[src/rtl/pipe_pkg.sv]
// ----------------------------------------------------------------------------
// pipe_pkg
//
// Shared definitions for the instruction-fetch slice of the pipeline.
//
// Contents:
//   INST_NOP       instruction word used for fault entries (all zeros)
//   IFQ_DEPTH      number of entries in the fetch-to-decode queue
//   fetch_state_t  fetch FSM state encoding (BOOT, FETCH, HALT)
//   ifq_entry_t    one queue entry: {inst, pc4, fault}
//   next_seq_pc    sequential next-PC helper (pc + 4, wraps modulo 2^32)
// ----------------------------------------------------------------------------
package pipe_pkg;

    localparam logic [31:0] INST_NOP  = 32'h0000_0000;
    localparam int          IFQ_DEPTH = 2;

    typedef enum logic [1:0] {
        ST_BOOT  = 2'd0,
        ST_FETCH = 2'd1,
        ST_HALT  = 2'd2
    } fetch_state_t;

    typedef struct packed {
        logic [31:0] inst;
        logic [31:0] pc4;
        logic        fault;
    } ifq_entry_t;

    // Plain 32-bit addition; the carry out of bit 31 is dropped on purpose
    // so that fetching at 0xFFFFFFFC wraps to address 0.
    function automatic logic [31:0] next_seq_pc(input logic [31:0] pc);
        return pc + 32'd4;
    endfunction

endpackage

[src/rtl/pipe_ifq.sv]
// ----------------------------------------------------------------------------
// pipe_ifq
//
// Small circular queue between instruction fetch and decode. The head entry
// is presented combinationally from storage; writes and reads take effect on
// the rising clock edge. Occupancy is tracked with an explicit count so that
// full and empty are never confused when the pointers are equal.
//
// Parameters:
//   DEPTH      number of entries (>= 2)
//
// Ports:
//   clk        rising-edge clock
//   clrn       asynchronous active-low reset (pointers, count and storage)
//   i_clear    synchronous clear of pointers and count (dominates wr/rd)
//   i_wrEn     write request; ignored when full unless a read happens too
//   i_wrData   entry to write
//   i_rdEn     read request; ignored when empty
//   o_head     entry at the read pointer
//   o_empty    no valid entries
//   o_full     DEPTH valid entries
// ----------------------------------------------------------------------------
module pipe_ifq
    import pipe_pkg::*;
#(
    parameter int DEPTH = IFQ_DEPTH
) (
    input  logic       clk,
    input  logic       clrn,
    input  logic       i_clear,
    input  logic       i_wrEn,
    input  ifq_entry_t i_wrData,
    input  logic       i_rdEn,
    output ifq_entry_t o_head,
    output logic       o_empty,
    output logic       o_full
);

    localparam int PW = (DEPTH > 1) ? $clog2(DEPTH) : 1;
    localparam int CW = $clog2(DEPTH + 1);

    ifq_entry_t    r_mem [DEPTH];
    logic [PW-1:0] r_wrPtr;
    logic [PW-1:0] r_rdPtr;
    logic [CW-1:0] r_count;

    logic w_doWrite;
    logic w_doRead;

    // Pointers wrap explicitly at DEPTH-1 so non-power-of-two depths also work.
    function automatic logic [PW-1:0] bumpPtr(input logic [PW-1:0] ptr);
        return (ptr == PW'(DEPTH - 1)) ? '0 : ptr + PW'(1);
    endfunction

    assign o_empty = (r_count == '0);
    assign o_full  = (r_count == CW'(DEPTH));

    // A write into a full queue is allowed only when the head leaves in the
    // same cycle, which keeps occupancy unchanged.
    assign w_doRead  = i_rdEn & ~o_empty;
    assign w_doWrite = i_wrEn & (~o_full | w_doRead);

    assign o_head = r_mem[r_rdPtr];

    // Pointer and occupancy bookkeeping. A clear drops every entry at once;
    // storage is left untouched because empty entries are never observed
    // as valid.
    always_ff @(posedge clk or negedge clrn) begin
        if (!clrn) begin
            r_wrPtr <= '0;
            r_rdPtr <= '0;
            r_count <= '0;
        end else if (i_clear) begin
            r_wrPtr <= '0;
            r_rdPtr <= '0;
            r_count <= '0;
        end else begin
            if (w_doWrite) begin
                r_wrPtr <= bumpPtr(r_wrPtr);
            end
            if (w_doRead) begin
                r_rdPtr <= bumpPtr(r_rdPtr);
            end
            case ({w_doWrite, w_doRead})
                2'b10:   r_count <= r_count + CW'(1);
                2'b01:   r_count <= r_count - CW'(1);
                default: r_count <= r_count;
            endcase
        end
    end

    // Entry storage. Reset to zero so the head reads as all-zero out of reset.
    always_ff @(posedge clk or negedge clrn) begin
        if (!clrn) begin
            for (int i = 0; i < DEPTH; i++) begin
                r_mem[i] <= '0;
            end
        end else if (w_doWrite && !i_clear) begin
            r_mem[r_wrPtr] <= i_wrData;
        end
    end

endmodule

[src/rtl/pipe_ifetch.sv]
// ----------------------------------------------------------------------------
// pipe_ifetch
//
// Instruction fetch stage. Issues requests to instruction memory at the
// address held by the external PC register, steers the PC register through
// o_wpc, and buffers fetched instructions in a two-entry queue (pipe_ifq)
// whose head is offered to decode. A misaligned PC produces a single fault
// entry and parks the stage in HALT until a redirect (i_flush) arrives.
//
// Optional feature (compile-time macro IFETCH_BYPASS_EN):
//   defined   - when the queue is empty and decode is ready, an accepted
//               fetch goes straight to the decode outputs in the same cycle
//               and is not written into the queue.
//   undefined - every fetched instruction passes through the queue; it
//               appears on the decode outputs one cycle after the fetch.
//
// Ports:
//   clk           rising-edge clock shared with the PC register
//   clrn          asynchronous active-low reset
//   i_pc          current fetch address from the PC register
//   i_flush       branch/jump redirect (PC register loads target this edge)
//   o_wpc         PC register write enable
//   o_pc4         i_pc + 4, sequential next-PC candidate
//   o_imem_req    instruction memory request
//   o_imem_addr   instruction memory address (= i_pc)
//   i_imem_ack    request accepted this cycle
//   i_imem_rdata  instruction word, valid with i_imem_ack
//   o_d_valid     decode entry valid
//   o_d_inst      decode entry instruction
//   o_d_pc4       decode entry pc + 4
//   o_d_fault     decode entry marks a misaligned fetch
//   i_d_ready     decode accepts the head entry when o_d_valid is high
// ----------------------------------------------------------------------------
module pipe_ifetch
    import pipe_pkg::*;
(
    input  logic        clk,
    input  logic        clrn,
    input  logic [31:0] i_pc,
    input  logic        i_flush,
    output logic        o_wpc,
    output logic [31:0] o_pc4,
    output logic        o_imem_req,
    output logic [31:0] o_imem_addr,
    input  logic        i_imem_ack,
    input  logic [31:0] i_imem_rdata,
    output logic        o_d_valid,
    output logic [31:0] o_d_inst,
    output logic [31:0] o_d_pc4,
    output logic        o_d_fault,
    input  logic        i_d_ready
);

    fetch_state_t r_state;

    ifq_entry_t w_ifqHead;
    logic       w_ifqEmpty;
    logic       w_ifqFull;

    logic [31:0] w_pc4;
    logic        w_misaligned;
    logic        w_headTaken;
    logic        w_room;
    logic        w_imemReq;
    logic        w_accept;
    logic        w_faultPush;
    logic        w_bypass;
    logic        w_push;
    ifq_entry_t  w_fetchEntry;
    ifq_entry_t  w_faultEntry;
    ifq_entry_t  w_pushData;

    assign w_pc4        = next_seq_pc(i_pc);
    assign w_misaligned = |i_pc[1:0];

    // Decode takes the stored head whenever one is present and it is ready.
    assign w_headTaken = ~w_ifqEmpty & i_d_ready;

    // A full queue still has room if its head leaves in the same cycle.
    assign w_room = ~w_ifqFull | w_headTaken;

    // Memory request: only in FETCH with an aligned PC, no redirect pending
    // and somewhere to put the result. It must react to i_flush within the
    // same cycle, so it is decoded from the registered state rather than
    // registered itself.
    always_comb begin
        w_imemReq = 1'b0;
        if ((r_state == ST_FETCH) && !i_flush && !w_misaligned && w_room) begin
            w_imemReq = 1'b1;
        end
    end

    assign w_accept = w_imemReq & i_imem_ack;

    // A misaligned PC never reaches memory; it is reported once as a fault
    // entry as soon as the queue can take it, and the FSM then parks in HALT.
    assign w_faultPush = (r_state == ST_FETCH) & ~i_flush & w_misaligned & w_room;

`ifdef IFETCH_BYPASS_EN
    assign w_bypass = w_ifqEmpty & i_d_ready & w_accept;
`else
    assign w_bypass = 1'b0;
`endif

    assign w_fetchEntry = '{inst: i_imem_rdata, pc4: w_pc4, fault: 1'b0};
    assign w_faultEntry = '{inst: INST_NOP,     pc4: w_pc4, fault: 1'b1};

    // Accepted fetch and fault entry are mutually exclusive (aligned versus
    // misaligned PC), so a single write port suffices.
    assign w_push     = (w_accept & ~w_bypass) | w_faultPush;
    assign w_pushData = w_faultPush ? w_faultEntry : w_fetchEntry;

    pipe_ifq #(
        .DEPTH (IFQ_DEPTH)
    ) u_ifq (
        .clk      (clk),
        .clrn     (clrn),
        .i_clear  (i_flush),
        .i_wrEn   (w_push),
        .i_wrData (w_pushData),
        .i_rdEn   (w_headTaken),
        .o_head   (w_ifqHead),
        .o_empty  (w_ifqEmpty),
        .o_full   (w_ifqFull)
    );

    // Fetch FSM. A redirect wins over everything and always lands in FETCH,
    // which also releases a HALT caused by a misaligned PC.
    always_ff @(posedge clk or negedge clrn) begin
        if (!clrn) begin
            r_state <= ST_BOOT;
        end else if (i_flush) begin
            r_state <= ST_FETCH;
        end else begin
            case (r_state)
                ST_BOOT:  r_state <= ST_FETCH;
                ST_FETCH: r_state <= w_faultPush ? ST_HALT : ST_FETCH;
                ST_HALT:  r_state <= ST_HALT;
                default:  r_state <= ST_BOOT;
            endcase
        end
    end

    // The PC register advances on an accepted fetch and loads the redirect
    // target on a flush; in HALT no fetch is accepted so only a flush moves it.
    assign o_wpc       = w_accept | i_flush;
    assign o_pc4       = w_pc4;
    assign o_imem_req  = w_imemReq;
    assign o_imem_addr = i_pc;

    // With bypass active the just-fetched word is shown directly; d_valid then
    // depends combinationally on i_d_ready, which decode must not loop back.
    assign o_d_valid = ~w_ifqEmpty | w_bypass;
    assign o_d_inst  = w_bypass ? w_fetchEntry.inst  : w_ifqHead.inst;
    assign o_d_pc4   = w_bypass ? w_fetchEntry.pc4   : w_ifqHead.pc4;
    assign o_d_fault = w_bypass ? w_fetchEntry.fault : w_ifqHead.fault;

endmodule

[config.mk]
export PLATFORM = ihp-sg13g2
export DESIGN_NAME = pipe_ifetch
export DESIGN_NICKNAME = d
export VERILOG_FILES = /design/src/rtl/pipe_pkg.sv /design/src/rtl/pipe_ifq.sv /design/src/rtl/pipe_ifetch.sv
export SDC_FILE = /design/constraint.sdc
export NUM_CORES = 1
export LEC_CHECK = 0
export ABC_CLOCK_PERIOD_IN_PS = 2200
export BUFFER_PORTS_ARGS = -buffer_cell sg13g2_buf_2
export CAP_MARGIN = 0
export CORE_MARGIN = 22
export CORE_UTILIZATION = 50
export DETAILED_ROUTE_END_ITERATION = 7
export HOLD_SLACK_MARGIN = 0.1
export PLACE_DENSITY_LB_ADDON = 0.08
export SLEW_MARGIN = 25
export SYNTH_ARGS = -nofsm -noshare
export SYNTH_HDL_FRONTEND = slang
export SYNTH_SLANG_ARGS = --single-unit
[constraint.sdc]
create_clock -name clk -period 2.2 [get_ports clk]
set_clock_uncertainty 0.05 [all_clocks]
set_input_delay 0.33 -clock clk [delete_from_list [all_inputs] [get_ports clk]]
set_output_delay 0.33 -clock clk [all_outputs]
set_load 0.005 [all_outputs]
* Word level (Yosys, flattened, before mapping)
Cells that the tools add are included.
Storage, ports and cells: bits in registers 136, bits of input ports 69, word-level logic and storage cells 71
Operators by class: $add $sub $neg 5, magnitude comparators 3, eq/ne operators 5, muxes and demuxes 19, bitwise logic cells 16, reduce and logical (&&, ||, !) cells 13
Operators by type and width (count):
- $mux 65 | 5
- $bwmux 130 | 1
- $demux 65 s1 | 1
- $add 32x3->32 const B | 1
- $and 1x1->1 | 7
- $mux 1 | 7
- $eq 2x2->1 const B | 3
- $mux 2 | 3
- $pmux 2 s3 | 1
- $logic_and 1x1->1 | 5
- $eq 2x1->1 const B | 2
- $ge 2x2->1 const B | 2
- $logic_not 2->1 | 2
- $not 1->2 | 2
- $or 1x1->1 | 4
- $pmux 2 s2 | 1
- $reduce_bool 2->1 | 2
- $not 1->1 | 3
- $reduce_bool 3->1 | 1
- $add 1x1->1 const B | 2
- $add 2x1->2 const B | 1
- $logic_not 1->1 | 2
- $lt 2x1->1 const B | 1
- $reduce_or 2->1 | 1
- $sub 2x1->2 const B | 1

* Longest topological paths before layout
depth after elaboration 12, gate-level depth with buffers 9, mapped depth without buffers 5

* Cells and area by module
From an unflattened synthesis, not the netlist that was laid out.
Unflattened totals: cell total of the unflattened synthesis 579, area, all modules 12680.8 um^2
Modules (own cells, without submodules):
- pipe_ifq | times used 1, cells each 378, area an instance 10726.7 um^2, seq. area each 6564.5 um^2
- pipe_ifetch | times used 1, cells each 201, area an instance 1954.1 um^2, seq. area each 98.0 um^2

* Worst setup path after synthesis
OpenSTA, ideal clock, no wires.
path type input to output, start input i_pc[2], end output o_pc4[26], arrival time 1206 ps, data required time 1820 ps, path slack 614 ps, stages 9, buffers on the path 4, cell sequence buf_16 and4_1 buf_2 nand4_1 buf_2 nor4_1 xnor2_1 inv_1 buf_1
Between the ends: longest elaborated chain between the ends 1
RTL lines:
- from (decl) | RTL line pipe_ifetch.sv:39 | input logic [31:0] i_pc,
- $add 32x3->32 | RTL line pipe_pkg.sv:33 | return pc + 32'd4;
- to (decl) | RTL line pipe_ifetch.sv:42 | output logic [31:0] o_pc4,
Every way passes these cells.

* Worst setup path after layout
start input i_pc[4], end output o_pc4[26]
The elaborated chain is that of the path after synthesis.

==> run summary <==
The flow ran to the end, but the final reports show violations. The final reports fail on fanout limit. From synthesis to final layout, the design area changed by 29.4%. After floorplanning, the core was sized to cover 24500 µm². The max-fanout violation count came out at 1. The starting utilization of the core area is 51.1%.

The area of the mapped netlist is 12500 µm². The TritonCTS clock tree is built. The number of buffers on the longest clock path is 3. The TritonCTS sink count is 136.

The placer's final routability congestion estimate is 0.590. The critical path is of the primary input to output port type. The internal power component came out at 8.10 mW. The die area is 40900 µm². The kind of start point of the critical path is a primary input.

Setup repair after global routing left no endpoint under its margin. The category of cells accounting for the largest share of critical-path delay is simple AND/OR/NAND/NOR gates. For this run, the top clock speed supported by timing is 0.518 GHz. The switching share of power came out at 21.7%. The sum of negative setup slack came out at 0 ps. The share of post-route cells with drive strength above 1 came out at 25.7%. The number of global-route vias before repair came to 6157.

The number of warnings printed during yosys synthesis is 1. The signal on the critical path passes through buf_2, and4_1, nand4_1, nor4_1, xnor2_1, inv_1, buf_2. After the last flow step, the layout net total stands at 1077. The level count of the clock H-tree is 5. The buffer and inverter count on the worst path came out at 3. The total power density per cell area is 639 nW/µm². The number of antenna violations at the first check in global routing was 0. The sequential fraction of design power came out at 49.8%.

The relative contribution of combinational cells to total power is 20.6%. The number of library cell types mapped by synthesis is 27. The worst-case IR drop observed on VDD is 10.6 mV. The number of well taps is 0. The clock power share is 29.6%. The total via count after detailed routing came out at 5726. Clock tree synthesis selected as its root buffer the cell buf_8. For this run, global-route usage on Metal3 was measured as 14.7%. Post-CTS repair changed the size of 0 cells. The prevailing post-synth register cell is dfrbpq_1.

The number of antenna diodes in the final layout is 0. The post-place instance area is 14100 µm². The number of top-level design ports is 201. The total setup violations reported at the end of the flow came out at 0. Counting flops and latches in the post-synthesis netlist gives 136.

The width of the die came out at 202 µm. The global-route wire length before repair is 42000 µm. The clock-pin slew on the worst setup and hold paths is 20 ps. The worst setup path is captured at an output port. The worst endpoint required time is 1820 ps. The mean post-synth cell area came out at 16.8 µm². The total non-filler cell area in the finished layout came out at 16200 µm². For this design, the slowest cell found on the critical path is nand4_1.

For the pin with the worst max-slew slack, the measured transition is 496 ps. Counting the buffers created by CTS gives 49. The initial detailed-routing violation count came out at 205.

The number of remaining DRC errors is 0. Once detailed placement completed, the half-perimeter wirelength came to 21400 µm. The total detailed-routing wirelength is 27400 µm. The final hold violation count came out at 0. The total grt overflow is 0. Dividing the detail-routed wire length by the instance count gives 27.0 µm. The Metal4 track utilization from global routing came out at 0%. The routed via count divided by cell count is 5.65. After floorplanning, the core was divided into 41 placement rows. Across the run, the number of max-cap violations was 0.

In this run the remaining antenna-violating nets after routing total 0. The number of iterations in the first detailed-routing pass came out at 4. Of all nets on the critical path, the largest fanout is 5. In this design, the stage delay of the slowest critical-path cell is 280 ps. The library cell appearing most often on the critical path is buf_2.

The overall track demand over capacity in global routing is 8.84%. The worst path uses 87.8% of the clock period. The total nets after synthesis came out at 816. The final number of max-transition violations came out at 0.

After global routing, the most crowded layer is Metal2. For this run, the register share of the synthesized area comes to 53.2%. The die boundary height is 202 µm. Buffers placed on the I/O ports in this run total 200.

The clock insertion delay at the later pin of the skew report is 370 ps. The arrival time reported for the critical path endpoint is 1550 ps. The pin count of the biggest net entering global routing is 17. The worst hold path class is primary input to register.

Global routing used 21.4% of the available Metal2 tracks. The worst slew margin relative to its limit came out at 80.2%. The analysis attributes to cell leakage a power of 651 nW. Counting every instance in the synthesized netlist gives 747.

The shortest clock period the worst path allows after layout came out at 1930 ps. For this design the total switching power over the nets is 2.25 mW.
state kept, by name, indices dropped and copies added, names as in the netlist:
| signal | flops |
|---|---|
| u_ifq.r_wrPtr | 1 |
| u_ifq.r_count | 2 |
| u_ifq.r_rdPtr | 1 |
| u_ifq.r_mem | 130 |
| r_state | 2 |
metrics by stage:
stage               power [mW]  hold WS (ps)  util (%)  instances  setup WS, ps
finish                    10.3           122      66.2       1014           269
global route              10.8           123      66.2       1014           112
CTS                       10.4           105      66.2       1014           247
detailed placement        7.30           225      57.7        925           253
global placement          7.22           220      57.7        925           288
floorplan                 6.28           207         -        747           614
cell usage in the layout, fill, tap and decap left out:
master	Yosys	final
mux2_1	69	69
nor2_1	10	10
xnor2_1	14	14
nand3_1	11	11
nand4_1	10	10
nor4_2	1	1
o21ai_1	129	129
nor2b_1	1	1
dfrbpq_1	136	136
nand2_1	174	174
and2_1	4	4
buf_8	0	34
and3_1	1	1
xor2_1	18	18
or4_2	1	1
nor4_1	4	4
dlygate4sd3_1	0	32
inv_1	34	42
and4_1	5	5
buf_2	19	207
a21oi_1	2	2
buf_16	1	16
buf_1	93	83
a21o_1	1	1
or2_1	3	3
nor3_2	2	2
nand3b_1	1	1
nor3_1	2	2
nand2b_1	1	1
layer usage:
layer | vias up | wire length (µm)
Metal2 | 2625 | 14700
Metal3 | 38 | 12500
Metal5 | - | 0
Metal1 | 3063 | -
Metal4 | 0 | 160
final timing paths:
check	slack, ps	endpoint	startpoint	cells past startpoint
setup / recovery	270	o_pc4[26]	i_pc[4]	7
hold / removal	120	u_ifq.r_mem[128]$_DFFE_PN0P_	i_imem_rdata[30]	3
setup reg to reg	600	u_ifq.r_mem[102]$_DFFE_PN0P_	r_state[0]$_DFF_PN0_	7
hold reg to reg	230	u_ifq.r_mem[83]$_DFFE_PN0P_	u_ifq.r_mem[83]$_DFFE_PN0P_	2
max in group asynchronous	1290	u_ifq.r_mem[5]$_DFFE_PN0P_	clrn	4
min in group asynchronous	310	u_ifq.r_mem[42]$_DFFE_PN0P_	clrn	2
worst reg2reg max path, stage delays in order, from the launching register on:
cell      delay (ps)
dfrbpq_1         190
inv_1             40
nor3_2           160
nand4_1          330
buf_2            210
buf_2            140
buf_1            170
o21ai_1          160
logic make-up after synthesis:
group	synth area share [%]
AND/OR/NAND/NOR	14.8
buffers and inverters	8.61
flip-flops	53.2
AO/OA/AOI/OAI	9.60
multiplexers	10.0
XOR/XNOR	3.71
cell type report:
class / instances / area, µm²
Fill cell: 1168 / 8280
Sequential cell: 136 / 6660
Multi-Input combinational cell: 464 / 4770
Timing Repair Buffer: 323 / 3030
Clock buffer: 49 / 1500
Inverter: 34 / 185
Clock inverter: 8 / 43.5
power groups by stage:
stage	clock network, mW	logic [mW]	registers [mW]
2_1_floorplan	0	1.21	5.07
3_5_place_dp	0	2.12	5.18
5_1_grt	3.21	2.40	5.23
3_3_place_gp	0	2.08	5.14
6_report	3.06	2.13	5.15
4_1_cts	3.08	2.17	5.16
synthesized netlist by cell type (3+ instances only):
| cell type | instances | area share (%) |
|---|---|---|
| and2_1 | 4 | 0.29 |
| and4_1 | 5 | 0.58 |
| buf_1 | 93 | 5.4 |
| buf_2 | 19 | 1.4 |
| dfrbpq_1 | 136 | 53 |
| inv_1 | 34 | 1.5 |
| mux2_1 | 69 | 10 |
| nand2_1 | 174 | 10 |
| nand3_1 | 11 | 0.80 |
| nand4_1 | 10 | 0.87 |
| nor2_1 | 10 | 0.58 |
| nor4_1 | 4 | 0.35 |
| o21ai_1 | 129 | 9.4 |
| or2_1 | 3 | 0.22 |
| xnor2_1 | 14 | 1.6 |
| xor2_1 | 18 | 2.1 |
repair_timing:
action	4_1_cts	5_1_grt
endpoints found under the hold margin	51	0
hold buffers	32	0
setup buffers	0	0
Note: power is estimated with default switching activity, not from simulation.
